<file path="config.mk">
export PLATFORM = ihp-sg13g2
export DESIGN_NAME = piezo_seq
export DESIGN_NICKNAME = d
export VERILOG_FILES = /design/src/rtl/piezo_seq.sv
export SDC_FILE = /design/constraint.sdc
export NUM_CORES = 1
export LEC_CHECK = 0
export BUFFER_PORTS_ARGS = -buffer_cell sg13g2_buf_1
export CORE_ASPECT_RATIO = 0.5
export CORE_MARGIN = 35
export CORE_UTILIZATION = 60
export CTS_CLUSTER_DIAMETER = 80
export DETAILED_ROUTE_END_ITERATION = 8
export PLACE_DENSITY = 0.84
export SLEW_MARGIN = 20
export SYNTH_ARGS = -nofsm -noshare
export SYNTH_HDL_FRONTEND = slang
export SYNTH_SLANG_ARGS = --single-unit
</file>
<file path="constraint.sdc">
create_clock -name clk -period 2.2 [get_ports clk]
set_input_delay 0 -clock clk [delete_from_list [all_inputs] [get_ports clk]]
set_output_delay 0 -clock clk [all_outputs]
set_load 0.05 [all_outputs]
</file>
<file path="src/rtl/piezo_seq.sv">
`default_nettype none
// +--------------------------------------------------------------------------+
// | Module  : piezo_seq                                                      |
// | Purpose : Programmable note sequencer driving a differential piezo.      |
// |           Plays up to DEPTH {period, duration} entries from an internal  |
// |           table, with a programmable pass count (0 = loop forever).      |
// |           Optional snooze support is enabled by PIEZO_SEQ_SNOOZE_EN.      |
// | Revision: 1.0 - initial release                                          |
// +--------------------------------------------------------------------------+
module piezo_seq #(
  parameter int DEPTH        = 8,
  parameter int AW           = $clog2(DEPTH),
  parameter int PER_W        = 15,
  parameter int DUR_W        = 8,
  parameter int CLK_PER_TICK = 500000,
  parameter int REP_W        = 4,
  parameter int SNOOZE_TICKS = 6000
) (
  input  logic             clk,
  input  logic             rst_n,
  input  logic             i_start,
  input  logic             i_stop,
  input  logic             i_snooze,
  input  logic             i_wr_en,
  input  logic [AW-1:0]    i_wr_addr,
  input  logic [PER_W-1:0] i_wr_per,
  input  logic [DUR_W-1:0] i_wr_dur,
  input  logic [AW:0]      i_seq_len,
  input  logic [REP_W-1:0] i_rep_cnt,
  output logic             o_piezo,
  output logic             o_piezo_n,
  output logic             o_busy,
  output logic             o_done,
  output logic [AW-1:0]    o_note_idx,
  output logic [3:0]       o_state
);

  localparam int            TW         = (CLK_PER_TICK > 1) ? $clog2(CLK_PER_TICK) : 1;
  localparam logic [TW-1:0] c_tick_max = TW'(CLK_PER_TICK - 1);
  localparam logic [AW:0]   c_depth    = (AW+1)'(DEPTH);

  typedef enum logic [3:0] {
    S_IDLE   = 4'b0001,
    S_LOAD   = 4'b0010,
    S_PLAY   = 4'b0100,
    S_SNOOZE = 4'b1000
  } state_t;

  state_t             r_state;
  logic [PER_W-1:0]   r_tbl_per [DEPTH];
  logic [DUR_W-1:0]   r_tbl_dur [DEPTH];
  logic [AW-1:0]      r_idx;
  logic [AW:0]        r_len;
  logic [REP_W-1:0]   r_reps;
  logic [PER_W-1:0]   r_per_reg;
  logic [DUR_W-1:0]   r_dur_reg;
  logic [TW-1:0]      r_tick_cnt;
  logic [DUR_W-1:0]   r_dur_cnt;
  logic [PER_W-1:0]   r_freq_cnt;
  logic               r_done;

`ifdef PIEZO_SEQ_SNOOZE_EN
  localparam int SW = $clog2(SNOOZE_TICKS + 1);
  logic [SW-1:0]      r_snz_cnt;
  logic [REP_W-1:0]   r_reps_init;
`else
  // Snooze is compiled out; the port stays for pin compatibility.
  logic w_unused_snooze;
  assign w_unused_snooze = i_snooze | (SNOOZE_TICKS < 0);
`endif

  logic [PER_W-1:0] w_ld_per;
  logic [DUR_W-1:0] w_ld_dur;
  logic [AW:0]      w_len;
  logic             w_tick;
  logic [DUR_W-1:0] w_dur_nxt;
  logic [PER_W-1:0] w_freq_nxt;
  logic             w_last_note;
  logic             w_note_end;
  logic             w_tone;

  assign w_ld_per    = r_tbl_per[r_idx];
  assign w_ld_dur    = r_tbl_dur[r_idx];
  assign w_len       = (int'(i_seq_len) > DEPTH) ? c_depth : i_seq_len;
  assign w_tick      = (r_tick_cnt == c_tick_max);
  assign w_dur_nxt   = r_dur_cnt + DUR_W'(1);
  assign w_freq_nxt  = r_freq_cnt + PER_W'(1);
  assign w_last_note = !(((AW+1)'(r_idx) + (AW+1)'(1)) < r_len);
  // A zero-duration entry ends in LOAD; otherwise the note ends on its last tick.
  assign w_note_end  = ((r_state == S_LOAD) && (w_ld_dur == '0)) ||
                       ((r_state == S_PLAY) && w_tick && (w_dur_nxt == r_dur_reg));

  // Note table: reset melody in entries 0..3, writable only while idle.
  always_ff @(posedge clk or negedge rst_n) begin
    if (!rst_n) begin
      for (int i = 0; i < DEPTH; i++) begin
        r_tbl_per[i] <= '0;
        r_tbl_dur[i] <= '0;
      end
      r_tbl_per[0] <= PER_W'(16'h7C90);  r_tbl_dur[0] <= DUR_W'(8'h40);
      r_tbl_per[1] <= PER_W'(16'h6EF9);  r_tbl_dur[1] <= DUR_W'(8'h20);
      r_tbl_per[2] <= PER_W'(16'h62E4);  r_tbl_dur[2] <= DUR_W'(8'h10);
      r_tbl_per[3] <= PER_W'(16'h038E);  r_tbl_dur[3] <= DUR_W'(8'h20);
    end else if ((r_state == S_IDLE) && i_wr_en && (int'(i_wr_addr) < DEPTH)) begin
      r_tbl_per[i_wr_addr] <= i_wr_per;
      r_tbl_dur[i_wr_addr] <= i_wr_dur;
    end
  end

  // Sequencer FSM with tick, duration and tone counters; stop overrides everything.
  always_ff @(posedge clk or negedge rst_n) begin
    if (!rst_n) begin
      r_state    <= S_IDLE;
      r_idx      <= '0;
      r_len      <= '0;
      r_reps     <= '0;
      r_per_reg  <= '0;
      r_dur_reg  <= '0;
      r_tick_cnt <= '0;
      r_dur_cnt  <= '0;
      r_freq_cnt <= '0;
      r_done     <= 1'b0;
`ifdef PIEZO_SEQ_SNOOZE_EN
      r_snz_cnt   <= '0;
      r_reps_init <= '0;
`endif
    end else begin
      r_done <= 1'b0;
      if (i_stop) begin
        r_state    <= S_IDLE;
        r_tick_cnt <= '0;
        r_dur_cnt  <= '0;
        r_freq_cnt <= '0;
      end
`ifdef PIEZO_SEQ_SNOOZE_EN
      else if (i_snooze && (r_state != S_IDLE)) begin
        // Entering snooze, or restarting the count while already snoozing.
        r_state    <= S_SNOOZE;
        r_tick_cnt <= '0;
        r_snz_cnt  <= '0;
      end
`endif
      else begin
        case (r_state)
          S_IDLE: begin
            if (i_start && (i_seq_len != '0)) begin
              r_state <= S_LOAD;
              r_len   <= w_len;
              r_reps  <= i_rep_cnt;
              r_idx   <= '0;
`ifdef PIEZO_SEQ_SNOOZE_EN
              r_reps_init <= i_rep_cnt;
`endif
            end
          end
          S_LOAD: begin
            r_per_reg  <= w_ld_per;
            r_dur_reg  <= w_ld_dur;
            r_tick_cnt <= '0;
            r_dur_cnt  <= '0;
            r_freq_cnt <= '0;
            if (w_ld_dur != '0) r_state <= S_PLAY;
          end
          S_PLAY: begin
            if (w_tick) begin
              r_tick_cnt <= '0;
              r_dur_cnt  <= w_dur_nxt;
            end else begin
              r_tick_cnt <= r_tick_cnt + TW'(1);
            end
            r_freq_cnt <= (w_freq_nxt >= r_per_reg) ? '0 : w_freq_nxt;
          end
`ifdef PIEZO_SEQ_SNOOZE_EN
          S_SNOOZE: begin
            if (w_tick) begin
              r_tick_cnt <= '0;
              if (r_snz_cnt == SW'(SNOOZE_TICKS - 1)) begin
                r_idx   <= '0;
                r_reps  <= r_reps_init;
                r_state <= S_LOAD;
              end else begin
                r_snz_cnt <= r_snz_cnt + SW'(1);
              end
            end else begin
              r_tick_cnt <= r_tick_cnt + TW'(1);
            end
          end
`endif
          default: r_state <= S_IDLE;
        endcase

        if (w_note_end) begin
          if (!w_last_note) begin
            r_idx   <= r_idx + AW'(1);
            r_state <= S_LOAD;
          end else if (r_reps == REP_W'(1)) begin
            r_state <= S_IDLE;
            r_done  <= 1'b1;
          end else begin
            if (r_reps != '0) r_reps <= r_reps - REP_W'(1);
            r_idx   <= '0;
            r_state <= S_LOAD;
          end
        end
      end
    end
  end

  // Square wave: high for the first half of each period; rests and
  // non-PLAY states hold both pins low.
  assign w_tone     = (r_state == S_PLAY) && (r_per_reg != '0) && (r_freq_cnt < (r_per_reg >> 1));
  assign o_piezo    = w_tone;
  assign o_piezo_n  = (r_state == S_PLAY) && (r_per_reg != '0) && !w_tone;
  assign o_busy     = (r_state != S_IDLE);
  assign o_done     = r_done;
  assign o_note_idx = r_idx;
  assign o_state    = r_state;

endmodule
`default_nettype wire

</file>
## Word-level counts from Yosys, hierarchy flattened

Cells that the tools add are included.

- Output and inout bits: 11
- Logic and storage cells: 118
- Bits in registers: 265
- Input port bits: 40

- Equal/unequal tests: 11
- Mux-type cells: 44
- Bitwise logic cells: 3
- Magnitude comparators: 7
- $add $sub $neg: 6
- Reductions and logical operators: 21

Operators by type and width:

| cell | count |
|---|---|
| bitwise mux 120 bit | 1 |
| 2-to-1 mux 15 bit | 5 |
| bitwise mux 64 bit | 1 |
| binary-select mux 15 bit (select 3 bit) | 1 |
| demux 15 bit (select 3 bit) | 1 |
| 2-to-1 mux 4 bit | 11 |
| 2-to-1 mux 8 bit | 5 |
| 2-to-1 mux 19 bit | 2 |
| case mux 19 bit (2 select lines) | 1 |
| case mux 15 bit (2 select lines) | 1 |
| binary-select mux 8 bit (select 3 bit) | 1 |
| demux 8 bit (select 3 bit) | 1 |
| adder 19 x 1 -> 19 bit (second input constant) | 1 |
| equality test 19 bit (second input constant) | 1 |
| case mux 8 bit (2 select lines) | 1 |
| adder 15 x 1 -> 15 bit (second input constant) | 1 |
| greater-or-equal comparator 15 bit | 1 |
| < comparator 15 x 14 -> 1 bit | 1 |
| 2-to-1 mux 3 bit | 5 |
| nonzero test 15 bit | 1 |
| case mux 4 bit (3 select lines) | 1 |
| logical AND 1 bit | 9 |
| adder 8 x 1 -> 8 bit (second input constant) | 1 |
| equality test 4 x 1 -> 1 bit (second input constant) | 2 |
| other kinds (25) | 36 |

## Logic depth before layout (Yosys ltp)

Gate-level depths: netlist (run 1).

- Word-level depth: 9
- Depth in mapped cells: 13
- Gate-level depth less buffers: 8

## Least setup slack after synthesis (run 1)

No wires, ideal clock.

- Kind: flip-flop to flip-flop
- Start: register r_idx[0], in the netlist o_note_idx[0]
- End: register r_per_reg[14]
- Setup slack: 0.439 ns
- Buffers on the path: 3
- Data required time: 2.074 ns
- Stages on the path, launching flop included: 7
- Library setup time: 0.126 ns
- Arrival: 1.634 ns
- Clock period less this slack: 1.761 ns
- Cells stage by stage: dfrbpq_1 -> buf_4 -> buf_1 -> buf_1 -> mux4_1 -> a21oi_1 -> o21ai_1

- Word-level cells in the longest chain between the ends: 4

Ends and longest elaborated chain:

| what | RTL line | text |
|---|---|---|
| from (decl) | 52 | `logic [AW-1:0] r_idx;` |
| from (signal assigned) | 194 | `r_idx <= r_idx + AW'(1);` |
| inverter 3 -> 4 bit (implied by the code) | 82 | `assign w_ld_per = r_tbl_per[r_idx];` |
| binary-select mux 15 bit (select 3 bit) | 82 |  |
| 2-to-1 mux 15 bit (implied by the code) (2 in series) | 82 |  |
| to (signal assigned) | 157 | `r_per_reg <= w_ld_per;` |
| to (decl) | 55 | `logic [PER_W-1:0] r_per_reg;` |

No other way between the ends. The select of a mux whose other input is x is not followed.
A chain may end at the register's enable or synchronous reset.

## Worst setup path in the final report (run 1)

- Start: register r_freq_cnt[2]
- End: register r_freq_cnt[2]

- Word-level cells in the longest chain between the ends: 5

Ends and longest elaborated chain:

| what | RTL line | text |
|---|---|---|
| from (decl) | 59 | `logic [PER_W-1:0] r_freq_cnt;` |
| from (signal assigned) | 171 | `r_freq_cnt <= (w_freq_nxt >= r_per_reg) ? '0 : w_freq_nxt;` |
| adder 15 x 1 -> 15 bit (*) | 87 | `assign w_freq_nxt = r_freq_cnt + PER_W'(1);` |
| greater-or-equal comparator 15 bit | 171 |  |
| 2-to-1 mux 15 bit (*) | 171 |  |
| case mux 15 bit (2 select lines) (*) | 144 | `case (r_state)` |
| 2-to-1 mux 15 bit (*) | 129 | `if (i_stop) begin` |

Mark *: on every way between the ends. The rest lies on a longest branch, timed or not.

==> impl_results.md, run 1 <==
* Count leader, synth: dfrbpq_1
* Clock skew at 0.00814 ns
* Syn Std Cell Area at 25,300 um^2
* Synth-to-Final Area Change at 11.9%
* Port Buffer Count at 48
* Post-synth top cells: dfrbpq_1 (264), mux2_1 (174), o21ai_1 (138), nand2_1 (128), buf_1 (98)
* Crit path max-delay family: simple AND/OR/NAND/NOR gates
* Placed Cells at 1,399
* Final nets at 1,504
* Worst path required time at 2.34 ns
* Via-per-instance ratio at 7.64
* Drt pass-1 iters at 5
* Number of well taps at 0
* Netlist cell types at 35
* CTS Buf Count at 42
* DRC at 0
* Synthesis-stage register bit count at 264
* Fin. max-slew vios at 0
* Via count at 11,200
* Outcome: completed
* Antenna violations before repair at 0
* Register area share after synthesis at 51.1%
* Largest net degree at the start of global routing at 9
* Max VDD drop at 0.00517 V
* CTS clk-pin slew, worst paths at 0.03 ns
* Total grt overflow at 0
* Maxcap violations at 0
* Critical Path Start Type: flip-flop
* Setup-failing EPs final at 0
* Critical path class: flip-flop to flip-flop
* Clk buf depth at 3
* Skew-Pair Late Insertion Delay at 0.27 ns
* Static leakage at 1020 nW
* Maximum clock frequency at 491 MHz
* Die footprint at 77,500 um^2
* Worst reg-to-reg setup slack at 0.16 ns
* DRT Wirelength at 53.3 mm
* Initial drt markers at 940
* Slew @ Worst Pin at 0.481 ns
* Final GP Congestion at 0.474
* Area contributors post-synth: dfrbpq_1 (51%), mux2_1 (12%), mux4_1 (7.1%), o21ai_1 (4.9%), nand2_1 (3.7%)
* Slew headroom at 80.8%
* HPWL Detailed at 35.1 mm
* Crit-path max cell delay at 0.27 ns
* CP Capture Type: flip-flop
* CTS root buf: buf_16
* Post-route ant nets at 0
* I/O pin cnt at 51
* Period utilisation layout at 92.6%
* Reg with most FFs: r_tbl_per
* CTS tree: done
* Largest regs: r_tbl_per: 120 flops, r_tbl_dur: 64 flops, r_tick_cnt: 19 flops
* Vias in the first global route at 11,100
* CTS sink cnt at 264
* Fin cells at 1,469
* Area share of the leading cell type in the synthesized netlist at 51.1%
* CP max-delay cell: and4_2
* Top cell by count, worst path: buf_1
* PwrDens at 535 nW/um^2
* Max-fanout violation count at 0
* First-pass GRT wire length at 81.6 mm
* Net count after synthesis at 1,367
* Initial core utilization at 62.4%
* Pwr Total at 0.0151 W
* CP arrival at 2.17 ns
* Post-DP Area at 25,800 um^2
* Final instance area at 28,300 um^2
* Post-synth top area cell: dfrbpq_1
* WL per Instance at 36.3 um
* Ys Warns at 1
* # diodes at 0
* Share of layout cells above drive strength 1 at 5.45%
* Final Hold Vio Count at 0
* CP Max Fanout at 8
* GRT Util Overall at 8.69%
* Chip Height at 215 um
* HP Class: input pin to flip-flop
* Crit path cell chain: buf_1 > and4_2 > buf_1 > nand3_1 > a22oi_1 > and4_1 > and3_1 > a221oi_1 > buf_8 > buf_1 > nand2_1 > o21ai_1
* Core area at 40,500 um^2
* Max FFs per register at 120
* H-tree depth at 3
* Post-Syn Area per Cell at 19.1 um^2
* CP bufs+invs at 4
* Die W at 360 um
* Minimum clock period at 2.04 ns
* Most used DFF post-synth: dfrbpq_1
* Post-synthesis cell count at 1,327
* FP Rows at 37
-- metrics by stage --
stage          hold WS [ns]  utilization (%)  setup TNS [ns]  setup slack (ns)
2_1_floorplan        0.0970                -               0             0.439
3_3_place_gp          0.205             63.5               0             0.241
3_5_place_dp          0.211             63.5               0             0.183
4_1_cts             0.00416             69.7               0            0.0959
5_1_grt              0.0136             69.8         -0.0486           -0.0207
6_report             0.0325             69.8               0             0.162
-- routing by layer --
metal | routed length [um] | track usage, % | vias up
Metal1 | - | - | 5193
Metal4 | 3380 | 0.496 | 10
Metal2 | 27000 | 22.0 | 5439
Metal3 | 22800 | 13.3 | 583
Metal5 | 55 | 0 | -
-- area by class of cell --
class                      instances  area (um^2)
fill                            1533        12200
timing repair buffer             218         1860
clock buffer                      49         2220
tie                                1         7.26
inverter                          68          372
multi-input combinational        869        10900
sequential                       264        12900
-- worst paths after layout --
check / from / end / depth (start not counted)
max in group asynchronous: rst_n / r_tbl_per[29]$_DFFE_PN0P_ / 5
min in group asynchronous: rst_n / r_tick_cnt[13]$_DFFE_PN0P_ / 1
worst max register to register: r_freq_cnt[2]$_DFFE_PN0P_ / r_freq_cnt[2]$_DFFE_PN0P_ / 12
worst min register to register: r_tbl_per[68]$_DFFE_PN1P_ / r_tbl_per[68]$_DFFE_PN1P_ / 2
worst max-delay path: r_freq_cnt[2]$_DFFE_PN0P_ / r_freq_cnt[2]$_DFFE_PN0P_ / 12
worst min-delay path: i_wr_dur[5] / r_tbl_dur[37]$_DFFE_PN1P_ / 2
-- power by group --
group          switching (W)  internal [W]  total (W)
registers           0.000551       0.00795    0.00850
clock network        0.00155       0.00324    0.00479
logic               0.000893      0.000958    0.00185
total                0.00300        0.0121     0.0151
-- cell usage in the layout (no fill, tap or decap), drive strengths merged, types with 2 or more instances in the layout --
cell type and n:
a21o 11, a21oi 61, a221oi 13, a22oi 17
and2 23, and3 9, and4 9, buf 250
dfrbpq 264, dlygate4sd3 17, inv 68, mux2 174
mux4 47, nand2 128, nand2b 22, nand3 27
nand3b 2, nand4 20, nor2 68, nor2b 26
nor3 23, nor4 20, o21ai 138, or2 13
xnor2 7, xor2 9
-- what timing repair did --
item	4_1_cts	5_1_grt
hold buffers	17	0
hold endpoints to repair	25	0
resized for setup	0	3
endpoints found under the setup margin	0	11
setup buffers	0	4
-- kinds of logic (layout without fill, tap and decap cells) --
group                  count (synthesis)  in the layout  synth area share, %
AO/OA/AOI/OAI                        240            240                 9.19
XOR/XNOR                              16             16                0.918
buffers and inverters                193            335                 5.69
flip-flops                           264            264                 51.1
multiplexers                         221            221                 19.6
other                                  1              1               0.0287
AND/OR/NAND/NOR                      392            392                 13.5
Note: power is estimated with default switching activity, not from simulation.
==> run 2: changes to the inputs <==
--- a/config.mk
+++ b/config.mk
@@ -5,6 +5,7 @@
 export SDC_FILE = /design/constraint.sdc
 export NUM_CORES = 1
 export LEC_CHECK = 0
+export ABC_AREA = 1
 export BUFFER_PORTS_ARGS = -buffer_cell sg13g2_buf_1
 export CORE_ASPECT_RATIO = 0.5
 export CORE_MARGIN = 35
==> run 2 against run 1 <==
Non-clock buffer count increased by 36. Clock power decreased by 0.8%. Highest routed layer unchanged. Sequential power increased by 6.7%. Clock skew decreased by 0.0029 ns. Clock-buffer cell count unchanged. Sequential share of layout area increased by 1.9 points. Setup slack got worse by 0.073 ns. Critical path type unchanged.
==> impl_results.md, run 2 <==
* H-tree depth at 3
* CTS clk-pin slew, worst paths at 0.03 ns
* Setup-failing EPs final at 0
* Synth-to-Final Area Change at 15.6%
* Post-Syn Area per Cell at 15.3 um^2
* Core area at 38,000 um^2
* Slew @ Worst Pin at 0.367 ns
* Ys Warns at 1
* Most common cell after layout, fill and taps aside: nand2_1
* Outcome: completed
* Maximum clock frequency at 474 MHz
* Critical Path Start Type: flip-flop
* Post-synthesis cell count at 1,536
* Number of well taps at 0
* Post-DP Area at 24,400 um^2
* Largest net degree at the start of global routing at 9
* Die footprint at 73,500 um^2
* Pwr Total at 0.0157 W
* Synthesis-stage register bit count at 264
* Max-fanout violation count at 0
* CTS root buf: buf_16
* Share of layout cells above drive strength 1 at 4.58%
* Final GP Congestion at 0.480
* WL per Instance at 29.3 um
* CTS sink cnt at 264
* First-pass GRT wire length at 79.3 mm
* Via-per-instance ratio at 6.92
* CP arrival at 2.25 ns
* Initial drt markers at 855
* Drt pass-1 iters at 5
* Largest regs: r_tbl_per: 120 flops, r_tbl_dur: 64 flops, r_tick_cnt: 19 flops
* Via count at 12,100
* Switch share at 20.3%
* Int Pwr at 0.0125 W
* # diodes at 0
* Area share of the leading cell type in the synthesized netlist at 55.0%
* Area contributors post-synth: dfrbpq_1 (55%), nand2_1 (11%), o21ai_1 (10%), nand3_1 (4.5%), a21oi_1 (3.1%)
* Max FFs per register at 120
* HP Class: input pin to flip-flop
* PwrDens at 578 nW/um^2
* DRC at 0
* HPWL Detailed at 35.8 mm
* Count leader, synth: nand2_1
* CP Capture Type: flip-flop
* I/O pin cnt at 51
* Metal4 Routed Length at 3.97 mm
* Syn Std Cell Area at 23,500 um^2
* Minimum clock period at 2.11 ns
* Max VDD drop at 0.00929 V
* Clk buf depth at 3
* Metal2 wire length at 25.2 mm
* Critical path class: flip-flop to flip-flop
* Post-synth top area cell: dfrbpq_1
* GRT Util Overall at 8.72%
* Final instance area at 27,200 um^2
* Register area share after synthesis at 55.0%
* Netlist cell types at 29
* Combinational power share at 12.0%
* Period utilisation layout at 95.9%
* Psw at 0.00320 W
* Port Buffer Count at 48
* Routed length on Metal3 at 21.8 mm
* Vias in the first global route at 11,700
* Fin. max-slew vios at 0
* Static leakage at 896 nW
* CTS Buf Count at 42
* Post-route ant nets at 0
* FP Rows at 36
* Clock skew at 0.00529 ns
* Worst path required time at 2.34 ns
* Reg with most FFs: r_tbl_per
* Skew-Pair Late Insertion Delay at 0.26 ns
* Final Hold Vio Count at 0
* Clock share of power at 30.2%
* Maxcap violations at 0
* Reg power frac at 57.8%
* Slew headroom at 85.4%
* Net count after synthesis at 1,576
* Final nets at 1,782
* DRT Wirelength at 51.1 mm
* Initial core utilization at 61.8%
* Antenna violations before repair at 0
* Die W at 350 um
* CP Max Fanout at 8
* Post-synth top cells: nand2_1 (342), dfrbpq_1 (264), o21ai_1 (264), inv_1 (117), nand3_1 (117)
* Most used DFF post-synth: dfrbpq_1
* CTS tree: done
* Top layer in use: Metal5
* Chip Height at 210 um
* Most frequent cells in the layout: nand2_1 (342), o21ai_1 (264), dfrbpq_1 (264), buf_1 (206)
* Total grt overflow at 0
-- run 2: cell types whose count changed after synthesis, sizes merged, moves of 19 or more --
cell    previous run  this run
a21oi             61        80
and2              23         1
buf              125        92
inv               68       117
mux2             174         1
mux4              47         0
nand2            128       345
nand2b            22        68
nand3             27       117
o21ai            138       264
-- run 2: path summary, 6_finish.rpt --
kind	end	startpoint	cells past startpoint	slack, ns
setup reg to reg	r_reps[0]$_DFFE_PN0N_	o_note_idx[0]$_DFFE_PN0N_	16	0.09
setup / recovery	r_reps[0]$_DFFE_PN0N_	o_note_idx[0]$_DFFE_PN0N_	16	0.09
max in group asynchronous	r_tbl_per[42]$_DFFE_PN0P_	rst_n	5	1.19
hold / removal	r_tbl_dur[41]$_DFFE_PN0P_	i_wr_dur[1]	3	0.04
min in group asynchronous	r_len[0]$_DFFE_PN0P_	rst_n	2	0.33
hold reg to reg	r_tbl_per[28]$_DFFE_PN0P_	r_tbl_per[28]$_DFFE_PN0P_	2	0.29
-- run 2: logic make-up (layout without fill, tap and decap cells) --
logic type | count (synthesis) | in the layout | synth area share [%]
AOI/OAI and AO/OA | 374 | 374 | 14.8
xor gates and xnor gates | 25 | 25 | 1.54
buffers and inverters | 209 | 420 | 5.81
DFF | 264 | 264 | 55.0
muxes | 1 | 1 | 0.0772
other | 1 | 1 | 0.0309
and+or+nand+nor | 662 | 662 | 22.7
-- run 2: timing repair --
action                     in CTS  in global routing
gates resized for setup         0                  1
setup buffers                   0                  7
hold endpoints to repair       41                  0
hold buffers                   27                  0
setup endpoints to repair       0                 16
-- run 2: layout make-up --
cell class                      count  area, um^2
Sequential cell                   264       12900
Fill cell                        1532       10900
Multi-Input combinational cell   1062        9200
Clock buffer                       49        2220
Timing Repair Buffer              254        2160
Inverter                          117         637
Tie cell                            1        7.26
-- run 2: layer usage --
metal	vias up	global-route usage, %
Metal1	5720	-
Metal5	-	0.0647
Metal2	5667	21.5
Metal3	677	13.5
Metal4	17	0.584
-- run 2: worst max-delay path: stages, from the launching register on --
cell and delay (ns):
dfrbpq_1 0.28, buf_1 0.19, buf_1 0.17, a21oi_1 0.09
o21ai_1 0.06, nand3_1 0.11, nand2_1 0.13, nand4_1 0.14
nand3b_1 0.13, o21ai_1 0.10, buf_2 0.14, nand3_1 0.11
buf_4 0.11, nand2_1 0.04, nand2_1 0.08, nand2_1 0.05
nand2_1 0.06
-- run 2: power groups by stage --
stage | Clock, W | Sequential [W] | Combinational, W
2_1_floorplan | 0 | 0.00888 | 0.00130
3_5_place_dp | 0 | 0.00907 | 0.00175
5_1_grt | 0.00489 | 0.00915 | 0.00209
4_1_cts | 0.00473 | 0.00905 | 0.00184
3_3_place_gp | 0 | 0.00903 | 0.00164
6_report | 0.00475 | 0.00907 | 0.00188
-- run 2: stage by stage --
step                      cells  setup TNS, ns  utilization, %  hold WS (ns)  worst slack, ns
after floorplan            1536              0               -        0.0814            0.378
after global placement     1664              0            64.3         0.158            0.154
after detailed placement   1664              0            64.3         0.162           0.0244
after CTS                  1740              0            71.3       0.00966          0.00651
after global routing       1747         -0.335            71.4        0.0143          -0.0546
final                      1747              0            71.4        0.0442           0.0895
